[src/rtl/fft_r2_ctrl_gen_if.sv]
// Stream handshake bundle for the radix-2 FFT controller.
// master: controller side (drives in_ready, out_valid, out_bank); slave: source/sink side.
interface fft_r2_ctrl_gen_if;
  logic in_valid;
  logic in_ready;
  logic out_valid;
  logic out_ready;
  logic out_bank;

  modport master (
    input  in_valid, out_ready,
    output in_ready, out_valid, out_bank
  );

  modport slave (
    output in_valid, out_ready,
    input  in_ready, out_valid, out_bank
  );
endinterface

[src/rtl/fft_r2_ctrl_gen.sv]
// In-place radix-2 DIF FFT controller: LOAD, LOG2N butterfly stages with drain, UNLOAD.
// Ports: clk/rst, start/bitrev_out, io (in/out handshake), status, bank SRAM ctrl, butterfly ctrl.
module fft_r2_ctrl_gen #(
  parameter int LOG2N  = 6,
  parameter int BF_LAT = 2,
  localparam int AW    = LOG2N - 1
) (
  input  logic              clk,
  input  logic              rst,
  input  logic              start,
  input  logic              bitrev_out,
  fft_r2_ctrl_gen_if.master io,
  output logic              busy,
  output logic              done,
  output logic [3:0]        stage,
  output logic              we_b0,
  output logic              we_b1,
  output logic              re_b0,
  output logic              re_b1,
  output logic [AW-1:0]     waddr_b0,
  output logic [AW-1:0]     waddr_b1,
  output logic [AW-1:0]     raddr_b0,
  output logic [AW-1:0]     raddr_b1,
  output logic              swap_rd,
  output logic              swap_wr,
  output logic              bf_valid,
  output logic [AW-1:0]     tw_addr
);
  localparam int N  = 1 << LOG2N;
  localparam int H  = N / 2;
  localparam int D  = BF_LAT + 1;
  localparam int CW = LOG2N + 1;

  typedef logic [LOG2N-1:0] idx_t;
  typedef enum logic [2:0] {
    IDLE, LOAD, COMPUTE, DRAIN, UNLOAD
  } state_t;

  state_t        state, nxt;
  logic [CW-1:0] cnt_q;
  idx_t          hcnt_q;
  logic [3:0]    s_q;
  logic [3:0]    dcnt_q;
  logic          brev_q;

  logic [D-1:0]  dl_v;
  logic [D-1:0]  dl_sr;
  logic [AW-1:0] dl_a0 [D];
  logic [AW-1:0] dl_a1 [D];

  function automatic idx_t rev(idx_t v);
    idx_t r;
    for (int i = 0; i < LOG2N; i++) r[i] = v[LOG2N-1-i];
    return r;
  endfunction

  idx_t          jm, k_i, span, lowm, top, oidx;
  logic [3:0]    p;
  logic [AW-1:0] a_top, a_bot, tw;
  logic          sr, klast, last_s, dr_end, jpar, ubank;
  logic          hs_in, hs_out, done_c, rd_c, u_iss;

  assign jm     = cnt_q[LOG2N-1:0];
  assign jpar   = ^jm;
  assign k_i    = idx_t'(cnt_q[AW-1:0]);
  // span = 1<<p; top = k with a zero inserted at bit p
  assign p      = 4'(LOG2N - 1) - s_q;
  assign span   = idx_t'(1) << p;
  assign lowm   = span - idx_t'(1);
  assign top    = ((k_i & ~lowm) << 1) | (k_i & lowm);
  assign sr     = ^top;
  assign a_top  = top[LOG2N-1:1];
  assign a_bot  = AW'((top | span) >> 1);
  assign tw     = AW'((k_i & lowm) << s_q);
  assign klast  = cnt_q[AW-1:0] == AW'(H - 1);
  assign last_s = s_q == 4'(LOG2N - 1);
  assign dr_end = dcnt_q == 4'(BF_LAT);

  assign oidx   = brev_q ? rev(jm) : jm;
  assign ubank  = ^oidx;

  assign rd_c   = state == COMPUTE;
  assign hs_in  = state == LOAD && io.in_valid && !rst;
  assign hs_out = state == UNLOAD && io.out_valid && io.out_ready;
  assign done_c = hs_out && hcnt_q == '1;
  // cnt_q[LOG2N] set means all N reads have been issued
  assign u_iss  = state == UNLOAD && !cnt_q[LOG2N]
               && (!io.out_valid || io.out_ready);

  always_ff @(posedge clk) begin
    if (rst) state <= IDLE;
    else     state <= nxt;
  end

  always_comb begin
    nxt         = state;
    busy        = state != IDLE;
    done        = done_c;
    stage       = (state == COMPUTE) ? s_q : 4'd0;
    io.in_ready = state == LOAD && !rst;
    we_b0       = 1'b0;
    we_b1       = 1'b0;
    re_b0       = 1'b0;
    re_b1       = 1'b0;
    waddr_b0    = '0;
    waddr_b1    = '0;
    raddr_b0    = '0;
    raddr_b1    = '0;
    swap_wr     = 1'b0;
    unique case (state)
      IDLE: if (start) nxt = LOAD;
      LOAD: begin
        if (hs_in && jm == '1) nxt = COMPUTE;
        unique case (1'b1)
          !jpar: begin
            we_b0    = hs_in;
            waddr_b0 = jm[LOG2N-1:1];
          end
          jpar: begin
            we_b1    = hs_in;
            waddr_b1 = jm[LOG2N-1:1];
          end
        endcase
      end
      COMPUTE: begin
        if (klast) nxt = DRAIN;
        re_b0    = 1'b1;
        re_b1    = 1'b1;
        raddr_b0 = sr ? a_bot : a_top;
        raddr_b1 = sr ? a_top : a_bot;
      end
      DRAIN: if (dr_end) nxt = last_s ? UNLOAD : COMPUTE;
      UNLOAD: begin
        if (done_c) nxt = IDLE;
        re_b0 = u_iss && !ubank;
        re_b1 = u_iss && ubank;
        if (ubank) raddr_b1 = oidx[LOG2N-1:1];
        else       raddr_b0 = oidx[LOG2N-1:1];
      end
      default: nxt = IDLE;
    endcase
    if (dl_v[D-1] && !rst) begin
      we_b0    = 1'b1;
      we_b1    = 1'b1;
      waddr_b0 = dl_a0[D-1];
      waddr_b1 = dl_a1[D-1];
      swap_wr  = dl_sr[D-1];
    end
  end

  always_ff @(posedge clk) begin
    if (rst) begin
      cnt_q  <= '0;
      hcnt_q <= '0;
      s_q    <= '0;
      dcnt_q <= '0;
      brev_q <= 1'b0;
    end else begin
      unique case (state)
        IDLE: if (start) begin
          cnt_q  <= '0;
          hcnt_q <= '0;
          s_q    <= '0;
          dcnt_q <= '0;
          brev_q <= bitrev_out;
        end
        LOAD: if (hs_in) cnt_q <= (jm == '1) ? '0 : cnt_q + CW'(1);
        COMPUTE: cnt_q <= klast ? '0 : cnt_q + CW'(1);
        DRAIN: begin
          if (dr_end) begin
            dcnt_q <= '0;
            s_q    <= last_s ? 4'd0 : s_q + 4'd1;
          end else begin
            dcnt_q <= dcnt_q + 4'd1;
          end
        end
        UNLOAD: begin
          if (u_iss)  cnt_q  <= cnt_q + CW'(1);
          if (hs_out) hcnt_q <= done_c ? '0 : hcnt_q + LOG2N'(1);
          if (done_c) cnt_q  <= '0;
        end
        default: ;
      endcase
    end
  end

  // read-side alignment regs and write-back delay line
  always_ff @(posedge clk) begin
    if (rst) begin
      bf_valid     <= 1'b0;
      swap_rd      <= 1'b0;
      tw_addr      <= '0;
      dl_v         <= '0;
      dl_sr        <= '0;
      io.out_valid <= 1'b0;
      io.out_bank  <= 1'b0;
      for (int i = 0; i < D; i++) begin
        dl_a0[i] <= '0;
        dl_a1[i] <= '0;
      end
    end else begin
      bf_valid <= rd_c;
      swap_rd  <= rd_c && sr;
      tw_addr  <= rd_c ? tw : '0;
      dl_v[0]  <= rd_c;
      dl_sr[0] <= rd_c && sr;
      dl_a0[0] <= sr ? a_bot : a_top;
      dl_a1[0] <= sr ? a_top : a_bot;
      for (int i = 1; i < D; i++) begin
        dl_v[i]  <= dl_v[i-1];
        dl_sr[i] <= dl_sr[i-1];
        dl_a0[i] <= dl_a0[i-1];
        dl_a1[i] <= dl_a1[i-1];
      end
      if (!io.out_valid || io.out_ready) begin
        io.out_valid <= u_iss;
        io.out_bank  <= u_iss && ubank;
      end
    end
  end
endmodule

[src/flat_wrapper.sv]
// flat-port wrapper written by rule: the top's interface ports become plain ports
module fft_r2_ctrl_gen_flat 
#(
  parameter int LOG2N  = 6,
  parameter int BF_LAT = 2,
  localparam int AW    = LOG2N - 1
)
  (clk, rst, start, bitrev_out, busy, done, stage, we_b0, we_b1, re_b0, re_b1, waddr_b0, waddr_b1, raddr_b0, raddr_b1, swap_rd, swap_wr, bf_valid, tw_addr, io_in_valid, io_out_ready, io_in_ready, io_out_valid, io_out_bank);
  fft_r2_ctrl_gen_if io_i ();
  input  logic clk;
  input  logic rst;
  input  logic start;
  input  logic bitrev_out;
  output logic busy;
  output logic done;
  output logic [3:0] stage;
  output logic we_b0;
  output logic we_b1;
  output logic re_b0;
  output logic re_b1;
  output logic [AW-1:0] waddr_b0;
  output logic [AW-1:0] waddr_b1;
  output logic [AW-1:0] raddr_b0;
  output logic [AW-1:0] raddr_b1;
  output logic swap_rd;
  output logic swap_wr;
  output logic bf_valid;
  output logic [AW-1:0] tw_addr;
  input wire logic [$bits(io_i.in_valid)-1:0] io_in_valid;
  input wire logic [$bits(io_i.out_ready)-1:0] io_out_ready;
  output wire logic [$bits(io_i.in_ready)-1:0] io_in_ready;
  output wire logic [$bits(io_i.out_valid)-1:0] io_out_valid;
  output wire logic [$bits(io_i.out_bank)-1:0] io_out_bank;
  assign io_i.in_valid = io_in_valid;
  assign io_i.out_ready = io_out_ready;
  assign io_in_ready = io_i.in_ready;
  assign io_out_valid = io_i.out_valid;
  assign io_out_bank = io_i.out_bank;
  fft_r2_ctrl_gen #(.LOG2N(LOG2N), .BF_LAT(BF_LAT)) u_core (.clk(clk), .rst(rst), .start(start), .bitrev_out(bitrev_out), .io(io_i), .busy(busy), .done(done), .stage(stage), .we_b0(we_b0), .we_b1(we_b1), .re_b0(re_b0), .re_b1(re_b1), .waddr_b0(waddr_b0), .waddr_b1(waddr_b1), .raddr_b0(raddr_b0), .raddr_b1(raddr_b1), .swap_rd(swap_rd), .swap_wr(swap_wr), .bf_valid(bf_valid), .tw_addr(tw_addr));
endmodule
[config.mk]
export PLATFORM = asap7
export DESIGN_NAME = fft_r2_ctrl_gen_flat
export DESIGN_NICKNAME = d
export VERILOG_FILES = /design/src/rtl/fft_r2_ctrl_gen_if.sv /design/src/rtl/fft_r2_ctrl_gen.sv /design/src/flat_wrapper.sv
export SDC_FILE = /design/constraint.sdc
export NUM_CORES = 1
export LEC_CHECK = 0
export ABC_AREA = 1
export BUFFER_PORTS_ARGS = -buffer_cell BUFx2_ASAP7_75t_R
export CAP_MARGIN = 10
export CELL_PAD_IN_SITES_DETAIL_PLACEMENT = 1
export CELL_PAD_IN_SITES_GLOBAL_PLACEMENT = 1
export CORE_ASPECT_RATIO = 0.75
export CORE_MARGIN = 0.5
export CORE_UTILIZATION = 35
export CORNER = BC
export DETAILED_ROUTE_END_ITERATION = 16
export GPL_TIMING_DRIVEN = 0
export PLACE_DENSITY = 0.68
export SETUP_SLACK_MARGIN = 5.0
export SLEW_MARGIN = 20
export SYNTH_ARGS = -nofsm -noshare
export SYNTH_HDL_FRONTEND = slang
export SYNTH_SLANG_ARGS = --single-unit
[constraint.sdc]
# times in ps, capacitances in fF
create_clock -name clk -period 310 [get_ports clk]
set_input_delay 62 -clock clk [delete_from_list [all_inputs] [get_ports clk]]
set_output_delay 62 -clock clk [all_outputs]
set_load 2 [all_outputs]
==> results by stage, run 1 <==
Critical path:
- The critical path capture point is raddr_b0[2].
- The register-to-register setup slack is approximately 57 ps.
- The worst setup path is of the flip-flop to primary output kind.
- The number of cells on the worst reg-to-reg path is 9.
- Of all nets on the critical path, the largest fanout is 6.
- The arrival time at the worst endpoint is about 270 ps.
- The critical path startpoint category is a flip-flop.
- The type of element capturing the critical path is a primary output.
- STA puts the critical path data required time at 248 ps.
- The launch instance of the worst register-to-register path is u_core.state[1].
- The endpoint of the worst register-to-register path is u_core.cnt_q[0].
- The start point of the critical path is u_core.s_q[2].

Detailed routing:
- The via density per instance is approximately 6.6.
- The number of design-rule violations left by the first detailed-router iteration is 58.
- The first detailed-routing pass ran for 4 iterations.
- The detailed-routed wire length on M4 is approximately 80 um.
- Summed over all nets, wire length on M3 after detailed routing comes to 588 um.
- The via count of the routed design is just over 4000.
- The final routed wire length divided by cell count is about 2.1 um.
- The detailed-route wire length is approximately 1.3 mm.
- After detailed routing, the number of remaining DRC violations is 0.
- The length of routed wiring on M2 is 582 um.
- In this run the remaining antenna-violating nets after routing total 0.

STA:
- The minimum clock period after layout is roughly 330 ps.
- The final count of pins violating max slew is 0.
- Setup repair after global routing could not meet its margin everywhere.
- The total count of hold-check failures in the final report is 0.
- At the pin with the least slew margin, the transition time is 74.25 ps.
- The worst max-slew margin expressed relative to the limit is 76.80%.
- Setup violations remaining at the end of the flow were counted as 15.
- The portion of the clock cycle consumed by the worst path in the final layout is 107.0%.
- The post-layout worst setup margin is -21.68 ps.
- The worst clock skew on the final layout is ~2.7 ps.
- The highest attainable clock frequency is roughly 3.0 GHz.
- Hold is met by about 31 ps.

Global route:
- The remaining global-route overflow is 0.
- Entering global routing, the biggest net connects 14 pins.
- The global router's overall resource usage is under 10%.
- The first-pass GRT wire length is approximately 2 mm.
- The number of global-route vias before repair is 3965.

Synthesis:
- The netlist uses 29 different library cells.
- By area the synthesized netlist is led by DFFHQNx1_ASAP7_75t_R 36%, NOR2x1_ASAP7_75t_R 10%, NAND2x1_ASAP7_75t_R 7.3%.
- The register area share after synthesis is between 30% and 40%.
- The flip-flop and latch count after synthesis is a little under 70.
- Each instance of the synthesized netlist takes up on average approximately 0.12 um2.
- The top-area cell type share of the netlist area is between 30% and 40%.
- The largest total area in the synthesized netlist belongs to DFFHQNx1_ASAP7_75t_R.
- The number of nets in the synthesized netlist is 454.
- Summing every instance area after synthesis gives around 55 um2.
- The cell count after synthesis is roughly 450.
- During synthesis, Yosys emitted a total of 3 warnings.

CTS:
- Hold repair after CTS inserted 0 buffers.
- Clock tree synthesis selected as its root buffer the cell BUFx4_ASAP7_75t_R.
- The clock insertion delay at the later pin of the skew report is around 48 ps.
- Clock-pin slew was measured on the worst setup and hold paths at roughly 18 ps.
- TritonCTS built the clock tree.
- The total number of H-tree levels is 3.
- The number of buffers created by CTS is 9.
- Clock tree synthesis found a total of between 60 and 70 sinks.
- The clock passes through at most 2 buffers.

Cells and area:
- The library cells used most frequently in the layout, excluding fill and tap cells, are 66 x DFFHQNx1_ASAP7_75t_R, 62 x NOR2x1_ASAP7_75t_R, 55 x BUFx3_ASAP7_75t_R, 49 x INVx1_ASAP7_75t_R, 43 x NAND2x1_ASAP7_75t_R.
- The post-layout net count is between 500 and 600.
- The most common cell after layout, fill and taps aside is DFFHQNx1_ASAP7_75t_R.
- The synthesis-to-layout area growth is 24.31%.
- The final design instance area without fill is about 69 um2.
- 0 antenna diodes ended up in the layout.
- The fraction of layout instances using a drive strength above 1 is approximately a third.
- The final-layout fill cell count is between 900 and 1000.

Outcome:
- The final reports fail on negative setup slack.
- The flow ran to the end, but the final reports show violations.

Job:
- The max-cap violation count is 0.

Die:
- The initial core utilization is between 30% and 40%.
- The floorplan die width is between 15 and 20 um.
- The floorplan step defined a die boundary enclosing 183.8 um2.
- The height of the die is 11.87 um.
- Pin placement for this block handled 47 I/O pins.
- The floorplan core area is about 160 um2.
- In this run the core area contains 40 standard-cell rows.

Placement:
- The post-place instance area is slightly above 60 um2.
- The count of port buffers added during placement is 45.
- The wire-length estimate of the detail-placed layout is 948.2 um.
- The global placement routability congestion is 0.5377.

Power:
- Dividing total power by cell area gives a power density of 17960 nW/um2.
- The worst supply voltage drop on vdd is 5336 uV.
- In this run the static leakage power is 0.04958 uW.

Hold path:
- The min-delay analysis places its worst path in the category flip-flop to flip-flop.
- The number of cells on the worst hold path is 1.
-- logic make-up (layout without fill, tap and decap cells) --
kind of cell           Yosys count  in the layout  share of synthesized area [%]
XOR/XNOR                        18             18                          5.316
buffers and inverters           79            174                          7.749
AO/OA/AOI/OAI                  103            103                          20.36
AND/OR/NAND/NOR                180            180                          30.60
flip-flops                      68             68                          35.97
-- layout make-up --
class | instances | area [um2] | share of cell area [%]
plain buffers | 21 | 2.129 | 3.106
clock buffers | 13 | 2.464 | 3.596
clock inverters | 3 | 0.3062 | 0.4468
inverters | 58 | 2.785 | 4.064
multi-input cells | 301 | 31.81 | 46.43
flip-flops and latches | 68 | 19.86 | 28.98
well taps | 80 | 2.333 | 3.404
repair buffers | 79 | 6.838 | 9.979
-- stage by stage --
step	total power [uW]	utilization (%)	setup slack, ps	cells	setup TNS, ps
2_1_floorplan	738.0	-	31.28	448	0
3_3_place_gp	794.5	39.01	-1.513	573	-5.162
3_5_place_dp	799.8	39.01	-0.6994	573	-1.171
4_1_cts	1231	43.27	-25.11	611	-265.7
5_1_grt	1264	44.01	-32.34	623	-375.3
6_report	1231	44.01	-21.68	623	-205.2
-- timing repair --
action                                 4_1_cts  5_1_grt
resized for setup                           67        4
setup endpoints to repair                   22       24
pin swaps                                   21       16
cloned                                       2        0
setup buffers                               20       12
endpoints found under the hold margin        0        0
-- sequential cells by signal, indices dropped and copies added, names as in the netlist --
register / count
u_core.dl_v: 3
u_core.tw_addr: 5
u_core.io.out_bank: 1
u_core.s_q: 4
u_core.dl_a0: 15
u_core.cnt_q: 7
u_core.state: 3
u_core.brev_q: 1
u_core.dcnt_q: 4
u_core.dl_sr: 3
u_core.dl_a1: 15
u_core.io.out_valid: 1
u_core.hcnt_q: 6
-- metal layers --
layer	share of wire (%)	vias up	track usage, %
M2	45	2218	21.89
M7	0	-	0
M4	6.2	45	2.510
M6	0	0	0
M3	46	197	16.48
M5	2.3	0	2.537
M1	-	1623	-
-- cells in the mapped netlist --
library cell          instances
AND2x2_ASAP7_75t_R           20
AND3x1_ASAP7_75t_R           24
AND3x4_ASAP7_75t_R            1
AND4x1_ASAP7_75t_R            2
AO21x1_ASAP7_75t_R           24
AO32x1_ASAP7_75t_R           12
AOI21x1_ASAP7_75t_R          30
BUFx2_ASAP7_75t_R            16
BUFx3_ASAP7_75t_R             5
DFFHQNx1_ASAP7_75t_R         68
INVx1_ASAP7_75t_R            53
INVx2_ASAP7_75t_R             3
INVx3_ASAP7_75t_R             1
INVx5_ASAP7_75t_R             1
NAND2x1_ASAP7_75t_R          46
NAND2x2_ASAP7_75t_R           1
NAND3x1_ASAP7_75t_R           6
NOR2x1_ASAP7_75t_R           65
NOR2x2_ASAP7_75t_R            3
NOR3x1_ASAP7_75t_R            3
OA211x2_ASAP7_75t_R           5
OA21x2_ASAP7_75t_R            6
OAI21x1_ASAP7_75t_R          26
OR2x2_ASAP7_75t_R             4
OR4x1_ASAP7_75t_R             4
OR5x1_ASAP7_75t_R             1
XNOR2x2_ASAP7_75t_R           3
XOR2x1_ASAP7_75t_R            3
XOR2x2_ASAP7_75t_R           12
-- worst min-delay path by stage --
| stage | start | endpoint | slack (ps) |
|---|---|---|---|
| 5_1_grt | bitrev_out | u_core.brev_q | 29 |
| 4_1_cts | bitrev_out | u_core.brev_q | 31 |
| 3_5_place_dp | u_core.dl_a0[0][3] | u_core.dl_a0[0][8] | 33 |
| 3_3_place_gp | u_core.dl_a0[0][9] | u_core.dl_a0[0][14] | 33 |
| 6_report | u_core.dl_a0[0][0] | u_core.dl_a0[0][5] | 31 |
| 2_1_floorplan | u_core.dl_a1[0][5] | u_core.dl_a1[0][10] | 33 |
-- where the power goes --
part,internal [uW],switching [uW]
logic,199,289
clock network,227,139
registers,360,16.1
-- worst max-delay path, cell delays in order (launching register included) --
cell and delay (ps):
DFFHQNx2_ASAP7_75t_R 49, BUFx6f_ASAP7_75t_R 18, AND2x4_ASAP7_75t_R 16, NAND2x2_ASAP7_75t_R 9, NAND2x1_ASAP7_75t_R 9, OAI21x1_ASAP7_75t_R 20
XOR2x1_ASAP7_75t_R 20, XOR2x2_ASAP7_75t_R 35, AOI21x1_ASAP7_75t_R 15, OAI21x1_ASAP7_75t_R 12, BUFx3_ASAP7_75t_R 16
Note: power is estimated with default switching activity, not from simulation.
==> run 2: changes to the inputs <==
- CTS_BUF_LIST: default -> BUFx4_ASAP7_75t_R
==> run 2 against run 1 <==
The run still ends with negative setup slack unresolved. Die area unchanged. Sequential power is essentially flat. Clock skew fell by 0.15 ps. Sequential share of layout area up 0.68 points. Largest cell class unchanged.
==> results by stage, run 2 (synthesis results as in run 1) <==
Critical path:
- The depth of the worst register-to-register path was 9 (unchanged).
- The critical path goes through BUFx6f, BUFx3, NAND3x2, AND2x4, NOR3x1, NOR2x1, XOR2x2, AOI21x1, OAI21x1, BUFx3.
- By instance count, the cell type seen most on the critical path is BUFx3_ASAP7_75t_R.
- The register-to-register setup slack is 56 ps (about the same).
- The cell with the biggest individual delay on the critical path is DFFHQNx2_ASAP7_75t_R.
- The critical-path maximum fanout is 6 (unchanged).
- The type of element capturing the critical path is a primary output.
- The critical path in this run is classified as flip-flop to primary output.
- The launch instance of the worst register-to-register path is u_core.state[1].
- The required time reported for the critical path endpoint is 248 ps (about the same).
- The worst setup path is launched from a flip-flop.
- The arrival time at the worst endpoint is 268 ps (-2 ps).
- The largest incremental delay on the critical path came to 49 ps (about the same).
- The endpoint identified for the worst register-to-register timing path is u_core.cnt_q[0].

CTS:
- The worst-case clock buffer depth is 2 (unchanged).
- The clock-pin slew reported for the worst setup and hold paths after clock tree synthesis came to 18 ps (about the same).
- The clock insertion delay at the later pin of the skew report is 48 ps (about the same).
- The number of buffers created by CTS is 9 (unchanged).
- The hold buffer count at CTS is 0 (unchanged).
- The number of sinks handled by clock tree synthesis is 68 (unchanged).
- The root cell of the clock tree is BUFx4_ASAP7_75t_R.
- The total number of H-tree levels came to 3 (unchanged).
- The CTS tree is built.

Placement:
- The detailed placement HPWL is 948.2 um (unchanged).
- The count of port buffers added during placement was 45 (unchanged).
- The global placement routability congestion is 0.5377 (unchanged).
- The post-placement worst setup slack was -0.6994 ps (unchanged).

STA:
- The worst max-slew margin expressed relative to the limit is 76.78% (about the same).
- The actual transition at the worst max-transition pin is 74.30 ps (+0.04840 ps).
- The post-layout worst setup margin was -19.97 ps (+1.714 ps).
- The portion of the clock cycle consumed by the worst path in the final layout came to 106.4% (-0.55 points).
- The final count of pins violating max slew is 0 (unchanged).
- The final setup violation count was 15 (unchanged).
- The total count of hold-check failures in the final report is 0 (unchanged).
- The minimum clock period after layout is 330.0 ps (-1.714 ps).
- The highest attainable clock frequency is 3.031 GHz (+0.52%).
- Setup repair after global routing could not meet its margin everywhere.
- The worst clock skew on the final layout was 2.515 ps (-0.1474 ps).

Detailed routing:
- The via count of the routed design came to 4013 (-1.7%).
- The detailed-route wire length is 1.255 mm (-2.0%).
- The number of design-rule violations left by the first detailed-router iteration is 65 (+12%).
- The via density per instance came to 6.483 (-1.1%).
- The total DRC errors in the routed layout is 0 (unchanged).
- The length of routed wiring on M2 was 578 um (-0.69%).
- The detailed-routed wire length on M4 was 80 um (unchanged).
- The final routed wire length divided by cell count is 2.027 um (-1.4%).
- The post-detailed-route count of antenna-violating nets is 0 (unchanged).
- The M3 wirelength from detailed routing came to 568 um (-3.4%).
- The detailed-routing iteration count for the pre-antenna-repair pass came to 4 (unchanged).

Global route:
- The most heavily used metal layer in global routing is M2.
- The M4 demand-to-capacity share in global routing is 2.510% (unchanged).
- The global router's overall resource usage is 8.742% (-0.13 points).
- The M2 global-route usage is 21.80% (-0.092 points).
- The number of global-route vias before repair is 3928 (-0.93%).
- The maximum number of pins on one net before global-route repair came to 14 (unchanged).
- The first-pass GRT wire length came to 1.979 mm (-1.2%).
- The M3 layer usage reported by global route is 16.12% (-0.36 points).
- The remaining global-route overflow is 0 (unchanged).

Die:
- The floorplan core area is 155.7 um2 (unchanged).
- The site row count is 40 (unchanged).
- The initial core utilization is 35.40% (unchanged).
- The height of the die is 11.87 um (unchanged).
- The floorplan die width is 15.49 um (unchanged).
- The floorplan die area is 183.8 um2 (unchanged).
- The I/O pin count is 47 (unchanged).

Hold path:
- The number of cells on the worst hold path is 1 (unchanged).
- The tightest min-delay check is of the flip-flop to flip-flop type.
- The hold-critical path endpoint is u_core.dl_a0[0][6].
- The hold path startpoint is u_core.dl_a0[0][1].

Cells and area:
- The utilization after layout is 43.00% (-1.0 points).
- The fraction of layout instances using a drive strength above 1 is 34.51% (-0.48 points).
- The most common cell after layout, fill and taps aside is DFFHQNx1_ASAP7_75t_R.
- In the final layout, the registers with the most flip-flops are u_core.dl_a0 (15), u_core.dl_a1 (15), u_core.cnt_q (7).
- The library cells used most frequently in the layout, excluding fill and tap cells, are 66 x DFFHQNx1_ASAP7_75t_R, 62 x NOR2x1_ASAP7_75t_R, 51 x BUFx3_ASAP7_75t_R, 49 x INVx1_ASAP7_75t_R, 43 x NAND2x1_ASAP7_75t_R.
- The final-layout fill cell count is 990 (-0.20%).
- The post-layout net count is 540 (-0.74%).
- The antenna diode count is 0 (unchanged).
- The area growth from synthesis to layout is 21.45%.

Power:
- The leakage power figure came to 0.04765 uW (-3.9%).
- The cell area power density is 16150 nW/um2 (-10%).
- The worst supply voltage drop on vdd is 4154 uV (-22%).

Outcome:
- The final reports fail on negative setup slack.
- The run finished, with violations left.

Job:
- The max-cap violation count is 0 (unchanged).
==> run 2: cell types whose count changed in the layout (fill, tap and decap cells not counted) <==
cell | before | now
INVx4_ASAP7_75t_R | 1 | 4
BUFx24_ASAP7_75t_R | 3 | 0
INVx2_ASAP7_75t_R | 4 | 5
BUFx12_ASAP7_75t_R | 1 | 0
BUFx3_ASAP7_75t_R | 55 | 51
==> run 2: per-layer routing <==
metal	vias to the layer above	share of wire [%]
M4	43	6.4
M2	2165	46
M1	1614	-
M6	0	0
M7	-	0
M3	191	45
M5	0	2.2
==> run 2: how the worst max path moves through the flow <==
stage,startpoint,to
final,u_core.s_q[2],raddr_b0[2]
after global routing,u_core.s_q[1],raddr_b0[0]
after CTS,u_core.s_q[2],raddr_b0[3]
after floorplan,u_core.s_q[2],raddr_b0[1]
after global placement,u_core.s_q[2],raddr_b0[2]
after detailed placement,u_core.s_q[2],raddr_b0[3]
==> run 2: layout make-up <==
class	count	area, um2	area share, %
Clock inverter	7	0.6269	0.9364
Buffer	21	2.129	3.179
Tap cell	80	2.333	3.484
Timing Repair Buffer	75	6.488	9.691
Multi-Input combinational cell	301	31.81	47.52
Inverter	58	2.785	4.159
Clock buffer	9	0.9185	1.372
Sequential cell	68	19.86	29.66
==> run 2: report_power, final <==
group	internal [uW]	switching [uW]
clock network	84.1	138
logic	196	287
registers	360	16.1
==> run 2: critical path: cells and delay by family (launching register included) <==
| kind | cells | cell delay (ps) |
|---|---|---|
| flip-flops | 1 | 49 |
| AND/OR/NAND/NOR | 4 | 56 |
| XOR/XNOR | 1 | 36 |
| buffers and inverters | 3 | 49 |
| AO/OA/AOI/OAI | 2 | 26 |
==> run 2: repair_timing <==
item	CTS	global route
gates cloned	2	0
pin swaps	21	20
setup endpoints to repair	22	24
setup buffers	20	8
gates resized for setup	66	5
==> run 2: stage by stage <==
stage	area, um2	std cells	TNS, ps	hold WS (ps)	total power [uW]
2_1_floorplan	55.13	448	0	32.84	738.0
3_3_place_gp	60.74	573	-5.162	32.96	794.5
5_1_grt	66.95	619	-347.6	29.41	1115
3_5_place_dp	60.74	573	-1.171	33.18	799.8
4_1_cts	66.13	611	-256.0	30.81	1088
6_report	66.95	619	-188.3	31.10	1081
